File: src/rtl/uart_pkg.sv
// Shared UART receive types, the default bit period and the parity helper.
package uart_pkg;

  localparam int CYCLE_uart = 434;

  typedef enum logic [2:0] {
    IDLE   = 3'd0,
    START  = 3'd1,
    DATA   = 3'd2,
    PARITY = 3'd3,
    STOP   = 3'd4,
    BREAK  = 3'd5
  } rx_state_t;

  // Bit value that makes the total count of ones (data + parity) even.
  function automatic logic even_parity(input logic [7:0] b);
    return ^b;
  endfunction

endpackage

File: src/rtl/rx_sync.sv
// Two-flop synchroniser for the asynchronous serial input; resets to the idle level (1).
module rx_sync (
  input  logic clk,
  input  logic res,
  input  logic d_i,
  output logic q_o
);

  logic s1_q, s2_q;

  always_ff @(posedge clk or posedge res) begin
    if (res) begin
      s1_q <= 1'b1;
      s2_q <= 1'b1;
    end else begin
      s1_q <= d_i;
      s2_q <= s1_q;
    end
  end

  assign q_o = s2_q;

endmodule

File: src/rtl/receiver.sv
// UART receive path: 8N1 deserialiser feeding an active-low FIFO write strobe.
// Optional 8E1 parity checking when the RX_PARITY_EN macro is defined.
module receiver
  import uart_pkg::*;
#(
  parameter int CLKS_PER_BIT = CYCLE_uart,
  parameter int DATA_BITS    = 8
) (
  input  logic       clk,
  input  logic       res,
  input  logic       uart_rx,
  output logic [7:0] port,
  output logic       wen_n,
  input  logic       is_full,
  output logic       frame_err,
  output logic       overrun
);

  localparam int TW = $clog2(CLKS_PER_BIT);
  localparam logic [TW-1:0] HALF_M1 = TW'(CLKS_PER_BIT / 2 - 1);
  localparam logic [TW-1:0] BIT_M1  = TW'(CLKS_PER_BIT - 1);
  localparam logic [2:0]    LAST_B  = 3'(DATA_BITS - 1);

  logic rxs;

  rx_sync u_sync (
    .clk (clk),
    .res (res),
    .d_i (uart_rx),
    .q_o (rxs)
  );

  rx_state_t     state_q, state_d;
  logic [TW-1:0] tmr_q, tmr_d;
  logic [2:0]    bit_q, bit_d;
  logic [7:0]    sh_q, sh_d;
  logic [7:0]    port_q, port_d;
  logic          wen_n_q, wen_n_d;
  logic          fe_q, fe_d;
  logic          ov_q, ov_d;
  logic          par_ok;
`ifdef RX_PARITY_EN
  logic          par_ok_q, par_ok_d;
  assign par_ok = par_ok_q;
`else
  assign par_ok = 1'b1;
`endif

  always_ff @(posedge clk or posedge res) begin
    if (res) begin
      state_q <= IDLE;
      tmr_q   <= '0;
      bit_q   <= '0;
      sh_q    <= '0;
      port_q  <= 8'h00;
      wen_n_q <= 1'b1;
      fe_q    <= 1'b0;
      ov_q    <= 1'b0;
`ifdef RX_PARITY_EN
      par_ok_q <= 1'b1;
`endif
    end else begin
      state_q <= state_d;
      tmr_q   <= tmr_d;
      bit_q   <= bit_d;
      sh_q    <= sh_d;
      port_q  <= port_d;
      wen_n_q <= wen_n_d;
      fe_q    <= fe_d;
      ov_q    <= ov_d;
`ifdef RX_PARITY_EN
      par_ok_q <= par_ok_d;
`endif
    end
  end

  always_comb begin
    state_d = state_q;
    tmr_d   = tmr_q + 1'b1;
    bit_d   = bit_q;
    sh_d    = sh_q;
    port_d  = port_q;
    wen_n_d = 1'b1;
    fe_d    = 1'b0;
    ov_d    = 1'b0;
`ifdef RX_PARITY_EN
    par_ok_d = par_ok_q;
`endif
    case (state_q)
      IDLE: begin
        tmr_d = '0;
        bit_d = '0;
        if (!rxs) state_d = START;
      end
      // Start bit must still be low at mid-bit, otherwise it was a glitch.
      START: begin
        if (tmr_q == HALF_M1) begin
          tmr_d   = '0;
          state_d = rxs ? IDLE : DATA;
        end
      end
      DATA: begin
        if (tmr_q == BIT_M1) begin
          tmr_d = '0;
          sh_d  = {rxs, sh_q[7:1]};
          bit_d = bit_q + 3'd1;
          if (bit_q == LAST_B) begin
`ifdef RX_PARITY_EN
            state_d = PARITY;
`else
            state_d = STOP;
`endif
          end
        end
      end
`ifdef RX_PARITY_EN
      PARITY: begin
        if (tmr_q == BIT_M1) begin
          tmr_d    = '0;
          par_ok_d = (rxs == even_parity(sh_q));
          state_d  = STOP;
        end
      end
`endif
      // Decision at mid-stop so the next start edge half a bit later is caught.
      STOP: begin
        if (tmr_q == BIT_M1) begin
          tmr_d = '0;
          if (!rxs) begin
            fe_d    = 1'b1;
            state_d = BREAK;
          end else if (!par_ok) begin
            fe_d    = 1'b1;
            state_d = IDLE;
          end else if (is_full) begin
            ov_d    = 1'b1;
            state_d = IDLE;
          end else begin
            wen_n_d = 1'b0;
            port_d  = sh_q;
            state_d = IDLE;
          end
        end
      end
      BREAK: begin
        tmr_d = '0;
        if (rxs) state_d = IDLE;
      end
      default: begin
        tmr_d   = '0;
        state_d = IDLE;
      end
    endcase
  end

  assign port      = port_q;
  assign wen_n     = wen_n_q;
  assign frame_err = fe_q;
  assign overrun   = ov_q;

endmodule
File: config.mk
export PLATFORM = ihp-sg13g2
export DESIGN_NAME = receiver
export DESIGN_NICKNAME = d
export VERILOG_FILES = /design/src/rtl/uart_pkg.sv /design/src/rtl/rx_sync.sv /design/src/rtl/receiver.sv
export SDC_FILE = /design/constraint.sdc
export NUM_CORES = 1
export LEC_CHECK = 0
export ABC_AREA = 1
export BUFFER_PORTS_ARGS = -buffer_cell sg13g2_buf_4
export CAP_MARGIN = 20
export CORE_MARGIN = 18
export CORE_UTILIZATION = 60
export CTS_CLUSTER_DIAMETER = 50
export DETAILED_ROUTE_END_ITERATION = 10
export PLACE_DENSITY = 0.83
export SYNTH_ARGS = -nofsm -noshare
export SYNTH_HDL_FRONTEND = slang
export SYNTH_SLANG_ARGS = --single-unit
File: constraint.sdc
create_clock -name clk -period 3.6 [get_ports clk]
set_clock_uncertainty 0.1 [all_clocks]
set_input_delay 0.9 -clock clk [delete_from_list [all_inputs] [get_ports clk]]
set_output_delay 0.9 -clock clk [all_outputs]
set_load 0.05 [all_outputs]
# [Word-level counts from Yosys, hierarchy flattened]
# Index checks and enable logic that the tools add are counted.
[totals] ram_bits=0 memories=0 romBits=0 register_bits=36 latchBits=0 output_inout_bits=11 wordCells=57
[op_classes] n_eq_ne=13 multipliers=0 n_bitwise=1 add_sub_neg=2 div_mod_pow=0 shifts=0 order_cmp=0 n_mux=24 n_reduce_logical=7
[op_table] operator="2-to-1 mux 3 bit" n=8
[op_table] operator="2-to-1 mux 9 bit" n=2
[op_table] operator="one-hot mux 9 bit (2 select lines)" n=1
[op_table] operator="one-hot mux 3 bit (5 select lines)" n=1
[op_table] operator="2-to-1 mux 1 bit" n=10
[op_table] operator="inequality test 2 bit (second input constant)" n=5
[op_table] operator="adder 9 x 1 -> 9 bit (second input constant)" n=1
[op_table] operator="equality test 3 bit (second input constant)" n=3
[op_table] operator="equality test 9 x 8 -> 1 bit (second input constant)" n=1
[op_table] operator="equality test 9 bit (second input constant)" n=1
[op_table] operator="one-hot mux 3 bit (2 select lines)" n=1
[op_table] operator="AND reduction 6 bit" n=1
[op_table] operator="AND reduction 2 bit" n=2
[op_table] operator="AND reduction 4 bit" n=1
[op_table] operator="adder 3 x 1 -> 3 bit (second input constant)" n=1
[op_table] operator="equality test 3 x 1 -> 1 bit (second input constant)" n=1
[op_table] operator="equality test 3 x 2 -> 1 bit (second input constant)" n=1
[op_table] operator="zero test 3 bit" n=1
[op_table] operator="2-to-1 mux 2 bit" n=1
[op_table] operator="inequality test 2 x 1 -> 1 bit (second input constant)" n=1
[op_table] operator="nonzero test 2 bit" n=1
[op_table] operator="OR reduction 2 bit" n=1
[op_table] operator="NOT 1 bit" n=1

# [Longest topological paths before layout]
# Gate-level depths: netlist of the first run.
[depth] ltp_word=4 ltp_mapped=9

# [Hierarchy]
# A second synthesis of the first run with hierarchy kept.
[hier_totals] hier_cells=209 hier_area_um2=3138.9
[by_module_without_submodules] mod="receiver" seq_area_each_um2=1665.6 area_per_inst_um2=3019.2 cells_per_inst=204 instances=1
[by_module_without_submodules] mod="rx_sync" seq_area_each_um2=98.0 area_per_inst_um2=119.8 cells_per_inst=5 instances=1

# [Worst setup path after synthesis of the first run]
# No wires, ideal clock.
[synth_timing] path_type="input to register" start="input port is_full" end="register port_q[1], in the netlist port[1]" required_time_ps=3378 path_slack_ps=2122 t_arrival_ps=1256 path_buffers=1 cell_stages=5 cell_sequence="nor2_1 -> nand2_2 -> buf_4 -> nand2_1 -> o21ai_1"
[synth_between] elab_chain_cells=2
[synth_lines] item="start: declaration" line_no="receiver.sv:14" source="input logic is_full,"
[synth_lines] item="NOT 1 bit (no source line)"
[synth_lines] item="AND reduction 4 bit (no source line)"
[synth_lines] item="end signal: assignment" line_no="receiver.sv:67" source="port_q <= port_d;"
[synth_lines] item="end: declaration" line_no="receiver.sv:37" source="logic [7:0] port_q, port_d;"
# Every way passes these cells.
# A chain may end at the register's enable or synchronous reset.

==> metrics, run 1 <==
outcome finished, final reports clean; min cycle time layout 1.77 ns; Slew headroom 89.3%; CTS root buffer buf_4; Final nets 222; RSZ-0062 raised after global routing no; CP Class primary input to asynchronous set/reset pin; DP Cell Count 207; Avg Inst Size Synth 16.1 sq um; largest family of logic cells by synthesized area simple AND/OR/NAND/NOR gates; Non-Filler Instances 220; CP max FO 8; Setup Buffers After CTS 0; Mapped Nets 190; Total GRT Usage 6.89%; Unique masters post-synth 20; Starting Density 62.7%; Final Cell Area 3370 sq um; PostCTS Resize Cnt 0; Metal2 WL 2880 um; Max Fclk 567 MHz; Setup Viol. Count Final 0; WL Metal3 1940 um; global-route wire length before repair 8300 um; IO buf count 14; Cell Pwr Density 287 nW/um^2; Syn-to-layout area delta 12.8%; CTS Hold Bufs 0; Fin. Hold Viols 0; fin crit share 49.0%; critical path arrival 1.70 ns; post-synthesis sequential area ratio 59.0%; routed len/inst 22.9 um; Clock Latency Late Sink 0.22 ns; fin. max-slew vios 0; mux contribution to synthesized area 0.607%; DRT Pass-1 Iters 4; Mapped Cells 186; Remaining Overflow, GRT 0; simple-gate area share of the yosys netlist 26.5%; commonest non-fill, non-tap cell in the layout nand2_1; DIE AREA 11,400 sq um; CP Capture Type asynchronous set/reset pin; Hold WC Path Type flop to flop; CTS tree built; Tap Cells 0; number of global-route vias before repair 1,381; most frequent cells in the layout nand2_1, dfrbpq_1, inv_1; total CTS buffers 9; Via Count 1,359; xor/xnor share of the synthesized area 0%; Setup TNS 0 ns; post-synthesis compound-gate area fraction 7.89%; Synth Warn # 1; # clock sinks 36; Routed Wire Length 5040 um; via/cell ratio 6.18; Placed Area 3220 sq um; CP Launch Type primary input; Die Ht 107 um; Yosys reg bits 36; # DRC 0; H-tree Lvls 3; DRT iter0 DRCs 125; Die Wd 107 um; largest net degree at the start of global routing 9; antenna viol nets, final 0; Placer Congestion 0.513; Max-Cap Viols 0; share of layout cells above drive strength 1 16.8%; Cell Rows 18; initial antenna violation count 0; Core Box Area 4770 sq um; IO Pins 15; max-fanout violation count 0; Worst-Margin Slew 0.267 ns; Clock transition at path regs 0.04 ns; ANT cells 0; area of the mapped netlist 2990 sq um; post-DP HPWL 3790 um; leak pwr 0.104 uW; Worst VDD drop 3400 uV; Metal4 wire length 217 um; clk buf depth 2; Crit path required time 3.53 ns
==> report_power, final <==
part	internal, uW	switching [uW]
sequential	581	22.9
clock	94.9	93.5
combinational	58.6	118
==> state kept, by name, indices dropped and copies added (netlist names) <==
name,count
bit_q,3
frame_err,1
overrun,1
port,8
sh_q,8
state_q,3
tmr_q,9
u_sync.q_o,1
u_sync.s1_q,1
wen_n,1
==> metal layers <==
layer | part of all wire [%] | track usage [%]
Metal4 | 4.3 | 0.436
Metal3 | 39 | 9.03
Metal5 | 0 | 0
Metal2 | 57 | 19.5
==> area by class of cell <==
cell class | instances | area [sq um]
Sequential cell | 36 | 1760
Clock buffer | 9 | 131
Inverter | 24 | 140
Timing Repair Buffer | 23 | 269
Clock inverter | 4 | 21.8
Fill cell | 228 | 1400
Multi-Input combinational cell | 124 | 1050
==> worst paths after layout <==
path                        startpoint          to  slack, ns  cells past startpoint
min in group asynchronous          res     port[7]       0.86                      2
max in group clk               is_full     port[0]       2.00                      6
setup / recovery                   res     sh_q[5]       1.83                      5
hold / removal             u_sync.s1_q  u_sync.q_o       0.11                      0
hold reg to reg            u_sync.s1_q  u_sync.q_o       0.11                      0
setup reg to reg              tmr_q[7]     sh_q[1]       2.09                      8
==> synth_stat cells <==
cell	n	area [sq um]
nand3_1	6	54.4
nand2_1	38	276
buf_8	1	23.6
nand4_1	1	10.9
nor2b_1	2	18.1
inv_4	1	10.9
buf_4	1	14.5
nor2b_2	1	12.7
mux2_1	1	18.1
nand2_2	7	76.2
and2_1	1	9.07
a21oi_1	8	72.6
nor2_1	23	167
inv_2	2	14.5
nand2b_1	3	27.2
nor3_1	12	109
o21ai_1	18	163
inv_1	21	114
dfrbpq_1	36	1760
nor2_2	3	32.7
==> stage by stage <==
stage	utilization, %	power [uW]	worst slack, ns	hold WS (ns)
floorplan	-	731	1.77	0.0836
global placement	67.5	765	1.67	0.0909
detailed placement	67.5	778	1.61	0.0885
CTS	70.7	966	1.83	0.111
global route	70.7	1010	1.80	0.114
finish	70.7	969	1.83	0.109
==> kinds of logic (layout without fill, tap and decap cells) <==
group                  count (synthesis)  in the layout
AO/OA/AOI/OAI                         26             26
buffers and inverters                 26             60
flip-flops                            36             36
multiplexers                           1              1
AND/OR/NAND/NOR                       97             97
==> worst max-delay path, stage by stage <==
cell,delay (ns)
buf_4,0.06
inv_1,0.09
buf_1,0.17
buf_1,0.21
buf_1,0.26
No activity file was read; power rests on OpenSTA's default activity.
==> inputs of run 2 (changes only) <==
--- a/config.mk
+++ b/config.mk
@@ -9,10 +9,10 @@
 export BUFFER_PORTS_ARGS = -buffer_cell sg13g2_buf_4
 export CAP_MARGIN = 20
 export CORE_MARGIN = 18
-export CORE_UTILIZATION = 60
+export CORE_UTILIZATION = 52
 export CTS_CLUSTER_DIAMETER = 50
 export DETAILED_ROUTE_END_ITERATION = 10
-export PLACE_DENSITY = 0.83
+export PLACE_DENSITY = 0.77
 export SYNTH_ARGS = -nofsm -noshare
 export SYNTH_HDL_FRONTEND = slang
 export SYNTH_SLANG_ARGS = --single-unit
==> constraint.sdc (replaced) <==
create_clock -name clk -period 1.6 [get_ports clk]
set_clock_uncertainty 0.1 [all_clocks]
set_input_delay 0.4 -clock clk [delete_from_list [all_inputs] [get_ports clk]]
set_output_delay 0.4 -clock clk [all_outputs]
set_load 0.05 [all_outputs]
==> metrics, run 2 (same netlist as run 1, synthesis figures left out) <==
Fin. Hold Viols 0 (unchanged); Final nets 224 (+0.90%); number of global-route vias before repair 1,303 (-5.6%); Crit path required time 1.58 ns (-1.95 ns); fin crit share 83.4%; Total GRT Usage 5.76% (-1.1 points); CTS root buffer buf_4; Total Power 2160 uW (+120%); DIE AREA 12,500 sq um (+10%); min cycle time layout 1.33 ns; CP Class flop to flop; antenna viol nets, final 0 (unchanged); Top reg by flops tmr_q; max FFs per register 9 (unchanged); CP Capture Type flop; via/cell ratio 5.77 (-6.5%); worst min-delay path endpoint u_sync.q_o; Cell Rows 19 (+1); Buf/Inv on CP 3 (-2); CP max FO 8 (unchanged); sw frac 23.3% (-0.94 points); Clock Latency Late Sink 0.22 ns (about the same); Starting Density 55.2% (-7.5 points); post-DP HPWL 3600 um (-5.1%); critical path's top delay family simple AND/OR/NAND/NOR gates; CP Launch Type flop; DRT Pass-1 Iters 4 (unchanged); Net Sw Power 502 uW (+110%); total CTS buffers 9 (unchanged); Slew headroom 90.0% (+0.69 points); outcome finished, final reports clean; Worst-Margin Slew 0.250 ns (-0.0174 ns); Worst path depth 7 (+2); Die Ht 112 um (+4.9%); register share of total power 62.9% (+0.6 points); clk buf depth 2 (unchanged); worst hold path cell count 0 (unchanged); reg-to-reg startpoint state_q[1]; largest net degree at the start of global routing 9 (unchanged); Setup Viol. Count Final 0 (unchanged); Core Box Area 5410 sq um (+14%); CTS Hold Bufs 0 (unchanged); final hold slack 0.0987 ns (-0.0101 ns); IO Pins 15 (unchanged); Max Fclk 749 MHz; clock power share 19.5% (about the same); setup slack, reg-to-reg 0.27 ns (-1.82 ns); global-route wire length before repair 7790 um (-6.2%); routed len/inst 20.8 um (-9.1%); Clock transition at path regs 0.04 ns (about the same); share of layout cells above drive strength 1 17.1% (+0.30 points); CTS tree built; leak pwr 0.143 uW (+37%); DRT iter0 DRCs 86 (-31%); reg2reg path depth 7 (-1); Cell Chain, Critical Path inv_1, nor3_1, inv_2, nor2_2, buf_1, nand2_2, o21ai_1; initial antenna violation count 0 (unchanged); Crit-path slowest cell dfrbpq_1; # clock sinks 36 (unchanged); IO buf count 14 (unchanged); Worst VDD drop 7760 uV (+130%); DP Cell Count 209 (+0.97%); max-fanout violation count 0 (unchanged); critical path arrival 1.32 ns (-0.38 ns); Max-Cap Viols 0 (unchanged); Syn-to-layout area delta 13.8%; fin. max-slew vios 0 (unchanged); # DRC 0 (unchanged); Non-Filler Instances 222 (+0.91%); Comb power frac 17.5% (-0.8 points); H-tree Lvls 3 (unchanged); most frequent cells in the layout nand2_1, dfrbpq_1, inv_1; Setup TNS 0 ns (unchanged); commonest non-fill, non-tap cell in the layout nand2_1; Remaining Overflow, GRT 0 (unchanged); PostCTS Resize Cnt 0 (unchanged); Cell Pwr Density 634 nW/um^2 (+120%); Placer Congestion 0.455 (-11%); Via Count 1,282 (-5.7%); ANT cells 0 (unchanged); FF-to-FF End sh_q[2]; Hold WC Path Type flop to flop; Max stage delay on crit path 0.23 ns (-0.03 ns); RSZ-0062 raised after global routing no; Internal 1650 uW (+130%); Setup Buffers After CTS 0 (unchanged); Routed Wire Length 4620 um (-8.3%); Die Wd 112 um (+4.9%); Tap Cells 0 (unchanged); hold path startpoint u_sync.s1_q
[run 2: cell types whose count changed in the layout (fill, tap and decap cells not counted), sizes merged]
cell  delta
buf      +2
[run 2: per-stage QoR]
step                area (sq um)  utilization (%)  worst slack, ns
floorplan                   2990                -            0.267
global route                3400             62.9            0.122
finish                      3400             62.9            0.266
CTS                         3400             62.9            0.275
detailed placement          3250             60.0            0.278
global placement            3250             60.0            0.360
[run 2: layer usage]
layer,GRT usage [%],up-vias,share of wire (%),wire length [um]
Metal5,0,-,0,0
Metal2,15.0,568,56,2590
Metal4,0.193,0,2.4,110
Metal3,8.64,24,42,1930
Metal1,-,690,-,-
[run 2: area by class of cell]
cell class	instances	area, sq um
clock buffer	9	131
clock inverter	4	21.8
fill	281	2010
inverter	24	140
multi-input combinational	124	1050
sequential	36	1760
timing repair buffer	25	299
[run 2: worst max-delay path by stage]
stage,end,slack [ns],start
after global placement,sh_q[5],0.36,tmr_q[7]
final,sh_q[2],0.27,state_q[1]
after detailed placement,sh_q[5],0.28,tmr_q[7]
after CTS,sh_q[2],0.27,tmr_q[7]
after global routing,sh_q[2],0.12,tmr_q[7]
after floorplan,bit_q[0],0.27,res
[run 2: power by group through the flow]
| stage | logic (uW) | registers [uW] | clock network, uW |
|---|---|---|---|
| 4_1_cts | 373 | 1350 | 433 |
| 5_1_grt | 430 | 1360 | 479 |
| 3_5_place_dp | 370 | 1370 | 0 |
| 6_report | 378 | 1360 | 422 |
| 3_3_place_gp | 359 | 1360 | 0 |
| 2_1_floorplan | 289 | 1360 | 0 |
==> inputs of run 3 (changes only) <==
--- a/config.mk
+++ b/config.mk
@@ -9,10 +9,10 @@
 export BUFFER_PORTS_ARGS = -buffer_cell sg13g2_buf_4
 export CAP_MARGIN = 20
 export CORE_MARGIN = 18
-export CORE_UTILIZATION = 52
+export CORE_UTILIZATION = 58
 export CTS_CLUSTER_DIAMETER = 50
 export DETAILED_ROUTE_END_ITERATION = 10
-export PLACE_DENSITY = 0.77
+export PLACE_DENSITY = 0.81
 export SYNTH_ARGS = -nofsm -noshare
 export SYNTH_HDL_FRONTEND = slang
 export SYNTH_SLANG_ARGS = --single-unit
==> constraint.sdc (replaced) <==
create_clock -name clk -period 1.25 [get_ports clk]
set_clock_uncertainty 0.1 [all_clocks]
set_input_delay 0.3125 -clock clk [delete_from_list [all_inputs] [get_ports clk]]
set_output_delay 0.3125 -clock clk [all_outputs]
set_load 0.05 [all_outputs]
==> metrics, run 3 (same netlist as run 1, synthesis figures left out) <==
max FFs per register 9 (unchanged); Setup TNS 0 ns (unchanged); Final nets 231 (+3.1%); most frequent cells in the layout nand2_1, dfrbpq_1, inv_1; Cell Rows 18 (-1); Setup Viol. Count Final 0 (unchanged); clk buf depth 2 (unchanged); DRT Pass-1 Iters 4 (unchanged); CP Class flop to flop; max-fanout violation count 0 (unchanged); register share of total power 62.9% (about the same); CP Launch Type flop; Max Fclk 852 MHz (+14%); min cycle time layout 1.17 ns (-0.161 ns); Crit path required time 1.25 ns (-0.33 ns); Routed Wire Length 4800 um (+4.0%); share of layout cells above drive strength 1 21.4% (+4.3 points); Comb power frac 18.2% (+0.7 points); Remaining Overflow, GRT 0 (unchanged); leak pwr 0.100 uW (-30%); IO Pins 15 (unchanged); Tap Cells 0 (unchanged); worst hold path cell count 0 (unchanged); DP Cell Count 212 (+1.4%); Die Ht 108 um (-3.6%); Fin. Hold Viols 0 (unchanged); Placer Congestion 0.470 (+3.4%); Non-Filler Instances 229 (+3.2%); Net Sw Power 652 uW (+30%); Core Box Area 4870 sq um (-10%); sw frac 23.4% (+0.16 points); Slew headroom 89.5% (-0.57 points); H-tree Lvls 3 (unchanged); Cell Pwr Density 790 nW/um^2 (+25%); fin. max-slew vios 0 (unchanged); post-DP HPWL 3700 um (+2.8%); Placed Area 3310 sq um (+1.8%); Syn-to-layout area delta 17.9%; reg2reg path depth 8 (+1); Starting Density 61.4% (+6.2 points); pre-CTS setup slack 0.0139 ns (-0.264 ns); Total Power 2780 uW (+29%); Max-Cap Viols 0 (unchanged); fin crit share 93.9% (+11 points); CTS Hold Bufs 0 (unchanged); ANT cells 0 (unchanged); IO buf count 14 (unchanged); routed len/inst 21.0 um (+0.78%); via/cell ratio 5.86 (+1.5%); Clock Latency Late Sink 0.21 ns (about the same); # DRC 0 (unchanged); Worst-Margin Slew 0.264 ns (+0.0143 ns); initial antenna violation count 0 (unchanged); Total GRT Usage 6.34% (+0.57 points); commonest non-fill, non-tap cell in the layout nand2_1; outcome finished, final reports clean; DIE AREA 11,600 sq um (-7.1%); Via Count 1,342 (+4.7%); # clock sinks 36 (unchanged); total CTS buffers 9 (unchanged); CP Capture Type flop; clock power share 18.9% (-0.6 points); CTS root buffer buf_4; Final Cell Area 3520 sq um (+3.5%); Worst VDD drop 12,600 uV (+63%); number of global-route vias before repair 1,360 (+4.4%); CTS tree built; DRT iter0 DRCs 64 (-26%); critical path arrival 1.17 ns (-0.15 ns); global-route wire length before repair 8100 um (+4.0%); Internal 2130 uW (+29%); Clock transition at path regs 0.04 ns (about the same); worst setup margin 0.0763 ns (-0.189 ns); Die Wd 108 um (-3.6%); antenna viol nets, final 0 (unchanged); Top reg by flops tmr_q; Hold WC Path Type flop to flop; largest net degree at the start of global routing 9 (unchanged); CP max FO 4 (-4)
run 3: power groups by stage:
stage | Sequential (uW) | Combinational [uW] | Clock [uW]
after global routing | 1760 | 580 | 577
final | 1750 | 507 | 527
after CTS | 1740 | 489 | 536
after global placement | 1750 | 471 | 0
after floorplan | 1740 | 370 | 0
after detailed placement | 1750 | 486 | 0
run 3: timing repair:
item	4_1_cts	5_1_grt
gates resized for setup	0	6
setup buffers	0	4
endpoints found under the hold margin	0	0
setup endpoints to repair	0	22
run 3: critical path: stages (launching register included):
cell,delay [ns]
dfrbpq_1,0.22
nand2_2,0.11
nor2_2,0.08
nand3_1,0.17
nand2_1,0.11
nand2_2,0.09
nor2b_2,0.08
nand2_1,0.07
nand2_1,0.04
run 3: routing by layer:
layer	wire, um	global-route usage [%]	vias up
Metal5	0	0	-
Metal4	126	0.0847	0
Metal3	2070	10.0	34
Metal2	2610	15.9	607
Metal1	-	-	701
run 3: metrics by stage:
stage | hold WS, ns | util (%)
2_1_floorplan | 0.0836 | -
3_3_place_gp | 0.0860 | 68.0
3_5_place_dp | 0.0902 | 68.0
4_1_cts | 0.101 | 71.1
5_1_grt | 0.109 | 72.4
6_report | 0.101 | 72.4
run 3: worst paths after layout:
kind | from | endpoint | slack, ns
worst min-delay path | u_sync.s1_q | u_sync.q_o | 0.10
min in group asynchronous | res | state_q[2] | 0.33
worst max register to register | tmr_q[4] | state_q[2] | 0.08
worst max-delay path | tmr_q[4] | state_q[2] | 0.08
max in group asynchronous | res | port[4] | 0.45
worst min register to register | u_sync.s1_q | u_sync.q_o | 0.10
run 3: layout make-up:
| class | count | area (sq um) |
|---|---|---|
| clock inverters | 4 | 21.8 |
| fillers | 241 | 1340 |
| repair buffers | 32 | 388 |
| inverters | 24 | 140 |
| multi-input cells | 124 | 1080 |
| clock buffers | 9 | 131 |
| flip-flops and latches | 36 | 1770 |
